--- src/rtl/led_sequencer.sv ---
// led_sequencer: drives an 8-LED bank with one of four patterns
// (BLINK, CHASE, BOUNCE, FILL). A debounced active-low push-button
// cycles the pattern. One shared tick generator paces every pattern step.
// Optional feature macro: LED_SEQUENCER_DIM_EN adds a 25% PWM dimmer
// on led_o (registered, one cycle behind the pattern register).
module led_sequencer #(
    parameter int unsigned TICK_DIV        = 32'd5000000,
    parameter int unsigned DEBOUNCE_CYCLES = 32'd250000
) (
    input  logic       clk_i,
    input  logic       rstn_i,
    input  logic       button_i,
    output logic [7:0] led_o,
    output logic [1:0] mode_o
);

    typedef enum logic [1:0] {
        BLINK  = 2'd0,
        CHASE  = 2'd1,
        BOUNCE = 2'd2,
        FILL   = 2'd3
    } mode_t;

    typedef enum logic {
        DIR_LEFT  = 1'b0,
        DIR_RIGHT = 1'b1
    } dir_t;

    localparam logic [23:0] DB_LAST   = 24'(DEBOUNCE_CYCLES - 1);
    localparam logic [31:0] TICK_LAST = 32'(TICK_DIV - 1);

    logic        sync_meta;
    logic        sync_out;
    logic        stable;
    logic [23:0] db_cnt;
    logic        press;
    logic [31:0] tick_cnt;
    logic        tick;
    mode_t       mode;
    dir_t        dir;
    logic [7:0]  pat;

    // Two-flop synchronizer for the raw button level (idle high)
    always_ff @(posedge clk_i or negedge rstn_i) begin
        if (!rstn_i) begin
            sync_meta <= 1'b1;
            sync_out  <= 1'b1;
        end else begin
            sync_meta <= button_i;
            sync_out  <= sync_meta;
        end
    end

    // Debounce: accept a new level only after it persists DEBOUNCE_CYCLES cycles
    always_ff @(posedge clk_i or negedge rstn_i) begin
        if (!rstn_i) begin
            stable <= 1'b1;
            db_cnt <= '0;
        end else if (sync_out == stable) begin
            db_cnt <= '0;
        end else if (db_cnt == DB_LAST) begin
            stable <= sync_out;
            db_cnt <= '0;
        end else begin
            db_cnt <= db_cnt + 24'd1;
        end
    end

    // A press is the accepted 1->0 transition of the debounced level
    assign press = (sync_out != stable) && (db_cnt == DB_LAST) && stable;

    // Step-tick generator; a press restarts the step period
    always_ff @(posedge clk_i or negedge rstn_i) begin
        if (!rstn_i) begin
            tick_cnt <= '0;
        end else if (press || tick) begin
            tick_cnt <= '0;
        end else begin
            tick_cnt <= tick_cnt + 32'd1;
        end
    end

    assign tick = (tick_cnt == TICK_LAST);

    // Mode FSM and pattern register; press takes priority over tick
    always_ff @(posedge clk_i or negedge rstn_i) begin
        if (!rstn_i) begin
            mode <= BLINK;
            pat  <= '0;
            dir  <= DIR_LEFT;
        end else if (press) begin
            dir <= DIR_LEFT;
            case (mode)
                BLINK:   begin mode <= CHASE;  pat <= 8'h01; end
                CHASE:   begin mode <= BOUNCE; pat <= 8'h01; end
                BOUNCE:  begin mode <= FILL;   pat <= 8'h00; end
                default: begin mode <= BLINK;  pat <= 8'h00; end
            endcase
        end else if (tick) begin
            case (mode)
                BLINK: pat <= ~pat;
                CHASE: pat <= {pat[6:0], pat[7]};
                BOUNCE: begin
                    // Reverse at the endpoints so each end is shown for one tick only
                    if (dir == DIR_LEFT) begin
                        if (pat[7]) begin
                            pat <= {1'b0, pat[7:1]};
                            dir <= DIR_RIGHT;
                        end else begin
                            pat <= {pat[6:0], 1'b0};
                        end
                    end else begin
                        if (pat[0]) begin
                            pat <= {pat[6:0], 1'b0};
                            dir <= DIR_LEFT;
                        end else begin
                            pat <= {1'b0, pat[7:1]};
                        end
                    end
                end
                default: begin
                    if (pat == 8'hFF) begin
                        pat <= '0;
                    end else begin
                        pat <= {pat[6:0], 1'b1};
                    end
                end
            endcase
        end
    end

    assign mode_o = mode;

`ifdef LED_SEQUENCER_DIM_EN
    logic [3:0] pwm_cnt;
    logic [7:0] led_q;

    // Free-running PWM; LEDs are lit for 4 of every 16 cycles
    always_ff @(posedge clk_i or negedge rstn_i) begin
        if (!rstn_i) begin
            pwm_cnt <= '0;
            led_q   <= '0;
        end else begin
            pwm_cnt <= pwm_cnt + 4'd1;
            led_q   <= pat & {8{pwm_cnt < 4'd4}};
        end
    end

    assign led_o = led_q;
`else
    assign led_o = pat;
`endif

endmodule

--- config.mk ---
export PLATFORM = ihp-sg13g2
export DESIGN_NAME = led_sequencer
export DESIGN_NICKNAME = d
export VERILOG_FILES = /design/src/rtl/led_sequencer.sv
export SDC_FILE = /design/constraint.sdc
export NUM_CORES = 1
export LEC_CHECK = 0
export BUFFER_PORTS_ARGS = -buffer_cell sg13g2_buf_2
export CAP_MARGIN = 10
export CORE_ASPECT_RATIO = 0.7
export CORE_MARGIN = 30
export CORE_UTILIZATION = 40
export CTS_CLUSTER_DIAMETER = 200
export DETAILED_ROUTE_END_ITERATION = 10
export PLACE_DENSITY = 0.64
export SYNTH_ARGS = -nofsm -noshare
export SYNTH_HDL_FRONTEND = slang
export SYNTH_SLANG_ARGS = --single-unit
export TNS_END_PERCENT = 1
--- constraint.sdc ---
create_clock -name clk_i -period 1.45 [get_ports clk_i]
set_clock_uncertainty 0.05 [all_clocks]
set_input_delay 0.145 -clock clk_i [delete_from_list [all_inputs] [get_ports clk_i]]
set_output_delay 0.145 -clock clk_i [all_outputs]
set_load 0.03 [all_outputs]
--- ihp-sg13g2_excerpts/config.mk ---
# From ihp-sg13g2/config.mk (excerpt)
# The design's config.mk overrides what is set with ?=.
export DONT_USE_CELLS += \
sg13g2_lgcp_1 \
sg13g2_sighold \
sg13g2_slgcp_1 \
sg13g2_dfrbp_2
export MIN_ROUTING_LAYER    ?= Metal2
export MAX_ROUTING_LAYER    ?= Metal5
--- ihp-sg13g2_excerpts/tech.lef ---
# From ihp-sg13g2/lef/sg13g2_tech.lef (excerpt)
LAYER Metal1
  TYPE ROUTING ;
  DIRECTION HORIZONTAL ;
  PITCH 0.42 ;
  WIDTH 0.16 ;
END Metal1
LAYER Metal2
  TYPE ROUTING ;
  DIRECTION VERTICAL ;
  PITCH 0.48 ;
  WIDTH 0.20 ;
END Metal2
LAYER Metal3
  TYPE ROUTING ;
  DIRECTION HORIZONTAL ;
  PITCH 0.42 ;
  WIDTH 0.20 ;
END Metal3
LAYER Metal4
  TYPE ROUTING ;
  DIRECTION VERTICAL ;
  PITCH 0.48 ;
  WIDTH 0.20 ;
END Metal4
LAYER Metal5
  TYPE ROUTING ;
  DIRECTION HORIZONTAL ;
  PITCH 0.42 ;
  WIDTH 0.20 ;
END Metal5
# From ihp-sg13g2/lef/sg13g2_stdcell.lef (excerpt)
SITE CoreSite
  CLASS CORE ;
  SIZE 0.48 BY 3.78 ;
END CoreSite
--- ihp-sg13g2_excerpts/setRC.tcl ---
# From ihp-sg13g2/setRC.tcl (excerpt)
# kohm/um and pF/um, for estimates until the routed wires are extracted.
set_layer_rc -layer Metal2 -resistance 2.53519E-03 -capacitance 1.69121E-04
set_layer_rc -layer Metal3 -resistance 1.54329E-03 -capacitance 1.82832E-04
set_layer_rc -layer Metal4 -resistance 6.31424E-04 -capacitance 1.66454E-04
set_layer_rc -layer Metal5 -resistance 6.84051E-04 -capacitance 8.57431E-05
set_wire_rc -signal -resistance 2.07259E-03 -capacitance 1.73072E-04
set_wire_rc -clock -resistance 2.48603E-03 -capacitance 1.44812E-04
--- ihp-sg13g2_excerpts/cells.lib ---
/* An excerpt, not the whole library; the values are those that the flow read. Cells: for some kinds
   of gate, the type with the most instances after synthesis of the first run. Some cells of the
   worst setup path after layout of the first run are included. Delay tables are given for some arcs
   of that path, cut to the rows and columns near its slews and loads. Of an arc's conditions, only
   those that set its delay on the path are kept. The other tables are samples, cut to their first
   index points. Everything else is left out. */
/* ihp-sg13g2/lib/sg13g2_stdcell_typ_1p20V_25C.lib */
library (sg13g2_stdcell_typ_1p20V_25C) {
  delay_model : table_lookup;
  capacitive_load_unit (1,pf);
  leakage_power_unit : "1pW";
  time_unit : "1ns";
  voltage_unit : "1V";
  nom_temperature : 25;
  nom_voltage : 1.2;
  operating_conditions (sg13g2_stdcell_typ_1p20V_25C) {
    process : 1;
    temperature : 25;
    voltage : 1.2;
  }
  lu_table_template (TIMING_DELAY_7x7ds1) {
    variable_1 : input_net_transition;
    variable_2 : total_output_net_capacitance;
  }
  power_lut_template (passive_POWER_7x1ds1) {
    variable_1 : input_transition_time;
  }
  cell (sg13g2_buf_1) {
    area : 7.2576;
    pin (X) {
      direction : "output";
      function : "A";
      timing () {
        related_pin : "A";
        timing_sense : positive_unate;
        timing_type : combinational;
        cell_rise (TIMING_DELAY_7x7ds1) {
          index_1 ("0.0186, 0.0966");
          index_2 ("0.001, 0.0234");
          values ( \
            "0.0497009, 0.115315", \
            "0.0829743, 0.149228" \
          );
        }
      }
    }
    pin (A) {
      direction : "input";
      capacitance : 0.00226339;
    }
  }
  cell (sg13g2_dfrbpq_1) {
    area : 48.9888;
    cell_leakage_power : 510.516;
    pin (Q) {
      direction : "output";
      function : "IQ";
    }
    pin (CLK) {
      direction : "input";
      capacitance : 0.00276968;
      internal_power () {
        rise_power (passive_POWER_7x1ds1) {
          index_1 ("0.0186, 0.0966, 0.174");
          values ( \
            "0.0110468, 0.0106605, 0.0106869" \
          );
        }
      }
    }
    pin (D) {
      direction : "input";
      capacitance : 0.00141962;
    }
    pin (RESET_B) {
      direction : "input";
      capacitance : 0.00508666;
    }
    ff (IQ,IQN) {
      clear : "RESET_B'";
      clocked_on : "CLK";
      next_state : "D";
    }
  }
  cell (sg13g2_nand4_1) {
    area : 10.8864;
    cell_leakage_power : 91.5718;
    pin (Y) {
      direction : "output";
      function : "!(A*B*C*D)";
    }
    pin (A) {
      direction : "input";
      capacitance : 0.00287103;
    }
    pin (B) {
      direction : "input";
      capacitance : 0.00301034;
    }
    pin (C) {
      direction : "input";
      capacitance : 0.00302907;
    }
    pin (D) {
      direction : "input";
      capacitance : 0.00299934;
    }
  }
  cell (sg13g2_nor2_1) {
    area : 7.2576;
    cell_leakage_power : 82.9235;
    pin (Y) {
      direction : "output";
      function : "!(A+B)";
      timing () {
        related_pin : "B";
        timing_sense : negative_unate;
        timing_type : combinational;
        cell_fall (TIMING_DELAY_7x7ds1) {
          index_1 ("0.0186, 0.0966, 0.174");
          index_2 ("0.001, 0.0234");
          values ( \
            "0.0219387, 0.0737406", \
            "0.0431965, 0.119781", \
            "0.0545436, 0.154157" \
          );
        }
      }
    }
    pin (A) {
      direction : "input";
      capacitance : 0.00304068;
    }
    pin (B) {
      direction : "input";
      capacitance : 0.00291906;
    }
  }
  cell (sg13g2_o21ai_1) {
    area : 9.072;
    cell_leakage_power : 126.64;
    pin (Y) {
      direction : "output";
      function : "!((A1+A2)*B1)";
    }
    pin (A1) {
      direction : "input";
      capacitance : 0.00337155;
    }
    pin (A2) {
      direction : "input";
      capacitance : 0.0033406;
    }
    pin (B1) {
      direction : "input";
      capacitance : 0.00320963;
    }
  }
  cell (sg13g2_or4_1) {
    area : 14.5152;
    pin (X) {
      direction : "output";
      function : "(A+B+C+D)";
      timing () {
        related_pin : "C";
        timing_sense : positive_unate;
        timing_type : combinational;
        cell_fall (TIMING_DELAY_7x7ds1) {
          index_1 ("0.174, 0.3294, 0.6408");
          index_2 ("0.0234, 0.039");
          values ( \
            "0.301363, 0.343039", \
            "0.338341, 0.380683", \
            "0.393971, 0.437515" \
          );
        }
      }
    }
    pin (A) {
      direction : "input";
      capacitance : 0.00258785;
    }
    pin (B) {
      direction : "input";
      capacitance : 0.00249715;
    }
    pin (C) {
      direction : "input";
      capacitance : 0.00246439;
    }
    pin (D) {
      direction : "input";
      capacitance : 0.00238229;
    }
  }
  cell (sg13g2_xnor2_1) {
    area : 14.5152;
    pin (Y) {
      direction : "output";
      function : "!(A^B)";
      timing () {
        related_pin : "B";
        timing_sense : positive_unate;
        timing_type : combinational;
        when : "A";
        cell_rise (TIMING_DELAY_7x7ds1) {
          index_1 ("0.174, 0.3294, 0.6408");
          index_2 ("0.001, 0.0234");
          values ( \
            "0.121679, 0.190904", \
            "0.151833, 0.223555", \
            "0.193827, 0.272249" \
          );
        }
      }
    }
    pin (A) {
      direction : "input";
      capacitance : 0.00562179;
    }
    pin (B) {
      direction : "input";
      capacitance : 0.00508831;
    }
  }
  cell (sg13g2_xor2_1) {
    area : 14.5152;
    cell_leakage_power : 184.817;
    pin (X) {
      direction : "output";
      function : "(A^B)";
    }
    pin (A) {
      direction : "input";
      capacitance : 0.00574527;
    }
    pin (B) {
      direction : "input";
      capacitance : 0.00513561;
    }
  }
}
### Use of the excerpt's cells after synthesis of the first run

Cells by type:

| cell | number | area of all instances (um^2) |
|---|---|---|
| nor2_1 | 72 | 522.5 |
| dfrbpq_1 | 70 | 3429.2 |
| xor2_1 | 33 | 479.0 |
| nand4_1 | 30 | 326.6 |
| xnor2_1 | 23 | 333.8 |
| o21ai_1 | 23 | 208.7 |
| buf_1 | 5 | 36.3 |
| or4_1 | 3 | 43.5 |
| types not in the excerpt (24) | 129 | 1337.1 |
| total | 388 | 6716.8 |

### Slew, load and delay along the final worst setup path of the first run

With extracted wires. A load is pins plus wire; the timer also models wire resistance, so a delay can differ from the table's value at that load.

| start of the path | value |
|---|---|
| path kind | register to register |
| clock arrival at the launching flip-flop | 0.2932 ns |

Arcs:

| cell | pins | edge in and out | wire delay to the input (ns) | input transition (ns) | fanout | load (pF) | arc delay (ns) |
|---|---|---|---|---|---|---|---|
| dfrbpq_1 | CLK->Q | rise->rise | 0.0000 | 0.0269 | 2 | 0.0116 | 0.1910 |
| buf_1 | A->X | rise->rise | 0.0001 | 0.0560 | 4 | 0.0191 | 0.1188 |
| nand4_1 | B->Y | rise->fall | 0.0002 | 0.0856 | 2 | 0.0137 | 0.1975 |
| or4_1 | C->X | fall->fall | 0.0003 | 0.1845 | 7 | 0.0273 | 0.3142 |
| nor4_1 | C->Y | fall->rise | 0.0003 | 0.1169 | 1 | 0.0084 | 0.2160 |
| xnor2_1 | B->Y | rise->rise | 0.0001 | 0.1998 | 1 | 0.0053 | 0.1401 |
| nor2_1 | B->Y | rise->fall | 0.0001 | 0.1000 | 1 | 0.0024 | 0.0485 |

| end of the path | value |
|---|---|
| arrival time | 1.5203 ns |
| data required time | 1.5795 ns |
| setup slack | 0.0592 ns |

==> run metrics, run 1 <==
status finished, violations left; failing checks fanout limit; total CTS buffers 17; Crit Path Class register to register; area growth from synthesis to layout 18.1%; vias per cell between 6 and 7; worst vdd ir 15900 uV; Worst-Margin Slew 0.310 ns; Worst Reg2Reg Path Length in Cells 6; slowest cell delay on critical path between 0.3 and 0.4 ns; DR WL Metal4 151 um; clk sinks 70; internal power 4.30 mW; CP startpoint kind register; Static Leakage around 570 nW; first-pass GRT wire length 18200 um; chip width 215 um; worst hold path class register to register; crit path max-delay cell type or4_1; Flop pwr share 0.523; vias in the first global route 3085; CP Data Arrival Time 1.52 ns; CTS H-tree depth 4; pins over their fanout limit 1; DR WL Metal3 5950 um; initial cell density of the core 0.411; Worst EP required approximately 1.6 ns; fin crit period ~1.4 ns; f_max a little over 700 MHz; antenna violations before repair 0; finished layout cell area 7930 um2; Final #Nets 467; DR vias between 2000 and 3000; RSZ-0062 raised after global routing yes; Avg WL per Cell 24.1 um; placed cell area a little over 7000 um2; Pwr per Cell Area around 630 nW/um2; wire length on Metal2 5300 um; Final Worst Setup Slack 0.0592 ns; Post-Synthesis Cells 388; antenna-violating nets left 0; pre-CTS setup slack 0.0110 ns; CTS root buffer buf_8; cell area after synthesis 6720 um2; Hold Path Stages 0; Top-Level Pins 13; clock buffer depth 2; Syn Area/Cell between 15 and 20 um2; hold slack 0.142 ns; Yosys reg bits 70; sequential fraction of the synthesis area 0.511; total congestion overflow 0; All-Layer GR Usage 0.0434; slew margin rel. 0.876; fin. max-slew vios 0; Die Y about 170 um; detailed-route DRC error count 0; maxcap violations 0; CTS tree done; DIE AREA 36200 um2; synth unique cells 32; final worst-path cycle share 0.959; Antenna diodes 0; detailed placement HPWL 8630 um; YS warnings 1; Rows 28; routability congestion estimate approximately 0.49; Clk network pwr share 0.467; Sw Ratio 0.142; switching power 710 uW; combinational share of power 0.011; Setup crit end kind register; # Taps 0; drt pass-1 iters 4; worst skew pair latency 0.30 ns; final hold violations 0; syn_nets a little under 400; share of cells above drive strength 1 0.104; total core area 16400 um2; largest net degree at the start of global routing 17; worst-path fanout max 7; Routed WL between 10000 and 15000 um; port buffer count 12; drt first-iter violations around 110; clock-pin slew on the worst setup and hold paths 0.03 ns; crit path cell chain buf_1 -> nand4_1 -> or4_1 -> nor4_1 -> xnor2_1 -> nor2_1; Final setup viols 0
-- cell usage after synthesis --
| cell type | n | area (um2) |
|---|---|---|
| nor2_1 | 72 | 523 |
| dfrbpq_1 | 70 | 3430 |
| xor2_1 | 33 | 479 |
| nand4_1 | 30 | 327 |
| o21ai_1 | 23 | 209 |
| xnor2_1 | 23 | 334 |
| nand3_1 | 21 | 191 |
| nand2_1 | 19 | 138 |
| inv_1 | 11 | 59.9 |
| nor4_1 | 11 | 120 |
| and2_1 | 8 | 72.6 |
| a21oi_1 | 7 | 63.5 |
| nor3_1 | 6 | 54.4 |
| a221oi_1 | 5 | 72.6 |
| buf_1 | 5 | 36.3 |
| buf_2 | 5 | 45.4 |
| and3_1 | 4 | 50.8 |
| and4_1 | 4 | 58.1 |
| mux2_1 | 4 | 72.6 |
| or2_1 | 4 | 36.3 |
| a22oi_1 | 3 | 32.5 |
| buf_8 | 3 | 70.8 |
| or4_1 | 3 | 43.5 |
| buf_4 | 2 | 29.0 |
| nor2b_1 | 2 | 18.1 |
| nor3_2 | 2 | 32.7 |
| nor4_2 | 2 | 43.5 |
| or3_1 | 2 | 25.4 |
| and4_2 | 1 | 16.3 |
| nand2_2 | 1 | 10.9 |
| nand2b_1 | 1 | 9.07 |
| or3_2 | 1 | 14.5 |
-- power by group through the flow --
stage / clock network, mW / registers (mW) / logic (mW)
after global placement: 0 / 2.64 / 0.0526
final: 2.34 / 2.62 / 0.0542
after detailed placement: 0 / 2.64 / 0.0536
after CTS: 2.37 / 2.62 / 0.0554
after floorplan: 0 / 2.64 / 0.0121
after global routing: 2.45 / 2.62 / 0.0602
-- state kept, by name (all words and copies together) (netlist names) --
name       flops
stable         1
db_cnt        24
sync_out       1
dir            1
sync_meta      1
tick_cnt      32
led_o          8
mode_o         2
-- area by class of cell --
class / instances / area, um2
multi-input cells: 292 / 3060
repair buffers: 72 / 573
clock buffers: 17 / 749
flip-flops and latches: 70 / 3430
fillers: 944 / 8430
inverters: 11 / 59.9
clock inverters: 10 / 54.4
-- through the flow --
| step | power, mW | setup TNS (ns) | cells | util |
|---|---|---|---|---|
| 6_report | 5.01 | 0 | 472 | 0.485 |
| 5_1_grt | 5.13 | -0.108 | 472 | 0.485 |
| 4_1_cts | 5.05 | 0 | 470 | 0.483 |
| 3_5_place_dp | 2.69 | 0 | 442 | 0.432 |
| 3_3_place_gp | 2.69 | 0 | 442 | 0.432 |
| 2_1_floorplan | 2.65 | 0 | 388 | - |
-- placed cells by master (no fill, tap or decap), types with 2 or more instances in the layout --
master,netlist,final
buf_16,0,16
buf_2,5,23
a22oi_1,3,3
nor3_2,2,3
mux2_1,4,4
and3_1,4,4
a21oi_1,7,7
or2_1,4,4
nand3_1,21,21
nor2b_1,2,2
or3_1,2,2
inv_1,11,21
dfrbpq_1,70,70
a221oi_1,5,5
o21ai_1,23,23
xnor2_1,23,23
nor4_1,11,10
nor3_1,6,5
nand4_1,30,30
or4_1,3,3
nor2_1,72,72
buf_1,5,48
xor2_1,33,33
and4_1,4,4
and2_1,8,8
nor4_2,2,3
nand2_1,19,19
-- worst max-delay path, delay by kind of cell, from the launching register on --
family	cells	cell delay [ns]
xor+xnor	1	0.14
flops	1	0.19
buf+inv	1	0.12
simple gates	4	0.78
-- layer usage --
metal,vias to the layer above,global-route usage,part of all wire
Metal1,1571,-,-
Metal2,1317,0.0934,0.46
Metal3,34,0.0811,0.52
Metal4,0,0.000120,0.013
Metal5,-,0,0
-- cell families after synthesis --
logic type / count (synthesis) / synth area share
AND/OR/NAND/NOR: 194 / 0.266
flip-flops: 70 / 0.511
multiplexers: 4 / 0.0108
XOR/XNOR: 56 / 0.121
AO/OA/AOI/OAI: 38 / 0.0562
buffers and inverters: 26 / 0.0359
-- final timing paths --
path	to	slack, ns	start
min in group asynchronous	db_cnt[23]$_DFF_PN0_	0.17	rstn_i
worst min register to register	sync_out$_DFF_PN1_	0.14	sync_meta$_DFF_PN1_
worst min-delay path	sync_out$_DFF_PN1_	0.14	sync_meta$_DFF_PN1_
worst max-delay path	tick_cnt[31]$_DFF_PN0_	0.06	tick_cnt[15]$_DFF_PN0_
worst max register to register	tick_cnt[31]$_DFF_PN0_	0.06	tick_cnt[15]$_DFF_PN0_
max in group asynchronous	tick_cnt[22]$_DFF_PN0_	0.87	rstn_i
-- what timing repair did --
action / 4_1_cts / 5_1_grt
setup endpoints to repair: 0 / 41
hold endpoints to repair: 1 / 0
hold buffers: 1 / 0
resized for setup: 0 / 2
setup buffers: 0 / 2
Power figures use the tool's default switching activity.
==> run 2: changes to the inputs <==
--- a/config.mk
+++ b/config.mk
@@ -9,10 +9,10 @@
 export CAP_MARGIN = 10
 export CORE_ASPECT_RATIO = 0.7
 export CORE_MARGIN = 30
-export CORE_UTILIZATION = 40
+export CORE_UTILIZATION = 30
 export CTS_CLUSTER_DIAMETER = 200
 export DETAILED_ROUTE_END_ITERATION = 10
-export PLACE_DENSITY = 0.64
+export PLACE_DENSITY = 0.52
 export SYNTH_ARGS = -nofsm -noshare
 export SYNTH_HDL_FRONTEND = slang
 export SYNTH_SLANG_ARGS = --single-unit
==> run metrics, run 2 (same netlist as run 1, synthesis figures left out) <==
worst reg2reg endpoint tick_cnt[29]$_DFF_PN0_; Final #Nets 476; Final setup viols 0; CTS H-tree depth 4; maxcap violations 0; total core area around 22000 um2; fin crit period 1.39 ns; worst vdd ir 5170 uV; final hold violations 0; RSZ-0062 raised after global routing yes; CTS tree done; share of cells above drive strength 1 0.123; Finished Layout Cells 481; crit path max-delay cell type or3_1; drt pass-1 iters 4; crit path cell chain nand4_1 -> buf_1 -> or3_1 -> nor4_1 -> xnor2_1 -> nor2_1; total CTS buffers 17; reg2reg setup slack 0.06 ns; hold slack 0.0327 ns; final worst-path cycle share 0.958; clock buffer depth 2; slowest cell delay on critical path 0.27 ns; vias in the first global route 3147; initial cell density of the core 0.302; f_max 720 MHz; Worst EP required 1.58 ns; All-Layer GR Usage 0.0367; chip width 239 um; fill count 1420; worst hold path class primary input to async pin; vias per cell 6.22; CP startpoint kind register; Crit Path Class register to register; failing checks fanout limit; Top-Level Pins 13; first-pass GRT wire length a little under 20000 um; drt first-iter violations 98; status finished, violations left; DR vias 2994; clk sinks 70; pins over their fanout limit 1; detailed-route DRC error count 0; detailed placement HPWL 8650 um; total congestion overflow 0; TNS Setup 0 ns; fin. max-slew vios 0; antenna violations before repair 0; CP bufs+invs 1; DIE AREA 44200 um2; Avg WL per Cell 24.2 um; Setup crit end kind register; Routed WL 11600 um; clock-pin slew on the worst setup and hold paths 0.03 ns; routability congestion estimate around 0.47; DP Cell Count ~450; R2R Path Start tick_cnt[1]$_DFF_PN0_; WP depth 6; Static Leakage 926 nW; worst-path fanout max 7; max reg flops 32; CTS root buffer buf_8; top cell family by delay on the critical path simple AND/OR/NAND/NOR gates; commonest non-fill, non-tap cells in the layout nor2_1 (72), dfrbpq_1 (69), buf_1 (53), xor2_1 (33), nand4_1 (30); antenna-violating nets left 0; area growth from synthesis to layout 20.7%; worst skew pair latency 0.29 ns; final core occ 0.364; Worst Reg2Reg Path Length in Cells 6; Worst-Margin Slew 0.262 ns; commonest non-fill, non-tap cell in the layout nor2_1; Die Y 185 um; largest net degree at the start of global routing 17; CP Data Arrival Time 1.51 ns; port buffer count 12; Rows 33; # Taps 0; Biggest register tick_cnt; slew margin rel. 0.895; Pwr per Cell Area 620 nW/um2; Antenna diodes 0
run 2: through the flow:
| stage | power, mW | setup WS (ns) | cell area [um2] |
|---|---|---|---|
| CTS | 5.08 | 0.0389 | 7980 |
| finish | 5.03 | 0.0608 | 8110 |
| global route | 5.16 | -0.104 | 8110 |
| detailed placement | 2.69 | 0.0472 | 7160 |
| global placement | 2.69 | 0.0650 | 7160 |
| floorplan | 2.65 | 0.157 | 6720 |
run 2: how the worst max path moves through the flow:
| stage | slack, ns | start | endpoint |
|---|---|---|---|
| global route | -0.10 | tick_cnt[10]$_DFF_PN0_ | tick_cnt[29]$_DFF_PN0_ |
| finish | 0.06 | tick_cnt[1]$_DFF_PN0_ | tick_cnt[29]$_DFF_PN0_ |
| detailed placement | 0.05 | db_cnt[18]$_DFF_PN0_ | tick_cnt[31]$_DFF_PN0_ |
| CTS | 0.04 | db_cnt[18]$_DFF_PN0_ | tick_cnt[31]$_DFF_PN0_ |
| global placement | 0.07 | db_cnt[18]$_DFF_PN0_ | mode_o[1]$_DFFE_PN0P_ |
| floorplan | 0.16 | tick_cnt[1]$_DFF_PN0_ | led_o[0]$_DFFE_PN0P_ |
run 2: cell type report:
class | instances | area, um2 | share of cell area
Multi-Input combinational cell | 292 | 3120 | 0.385
Sequential cell | 70 | 3430 | 0.423
Timing Repair Buffer | 81 | 695 | 0.0857
Clock buffer | 17 | 749 | 0.0924
Inverter | 11 | 59.9 | 0.00738
Clock inverter | 10 | 54.4 | 0.00671
run 2: report_power, final:
part / switching [mW] / internal, mW / total [mW]
logic: 0.0368 / 0.0158 / 0.0526
clock network: 0.688 / 1.67 / 2.36
registers: 0.00516 / 2.61 / 2.62
total: 0.730 / 4.30 / 5.03
run 2: timing repair:
action,in CTS,in global routing
hold buffers,1,0
setup buffers,0,6
endpoints found under the hold margin,1,0
resized for setup,0,11
setup endpoints to repair,0,37
run 2: metal layers:
metal	GRT usage	wire [um]	vias up
Metal1	-	-	1591
Metal2	0.0832	5710	1372
Metal3	0.0655	5810	31
Metal4	0	102	0
Metal5	0	0	-
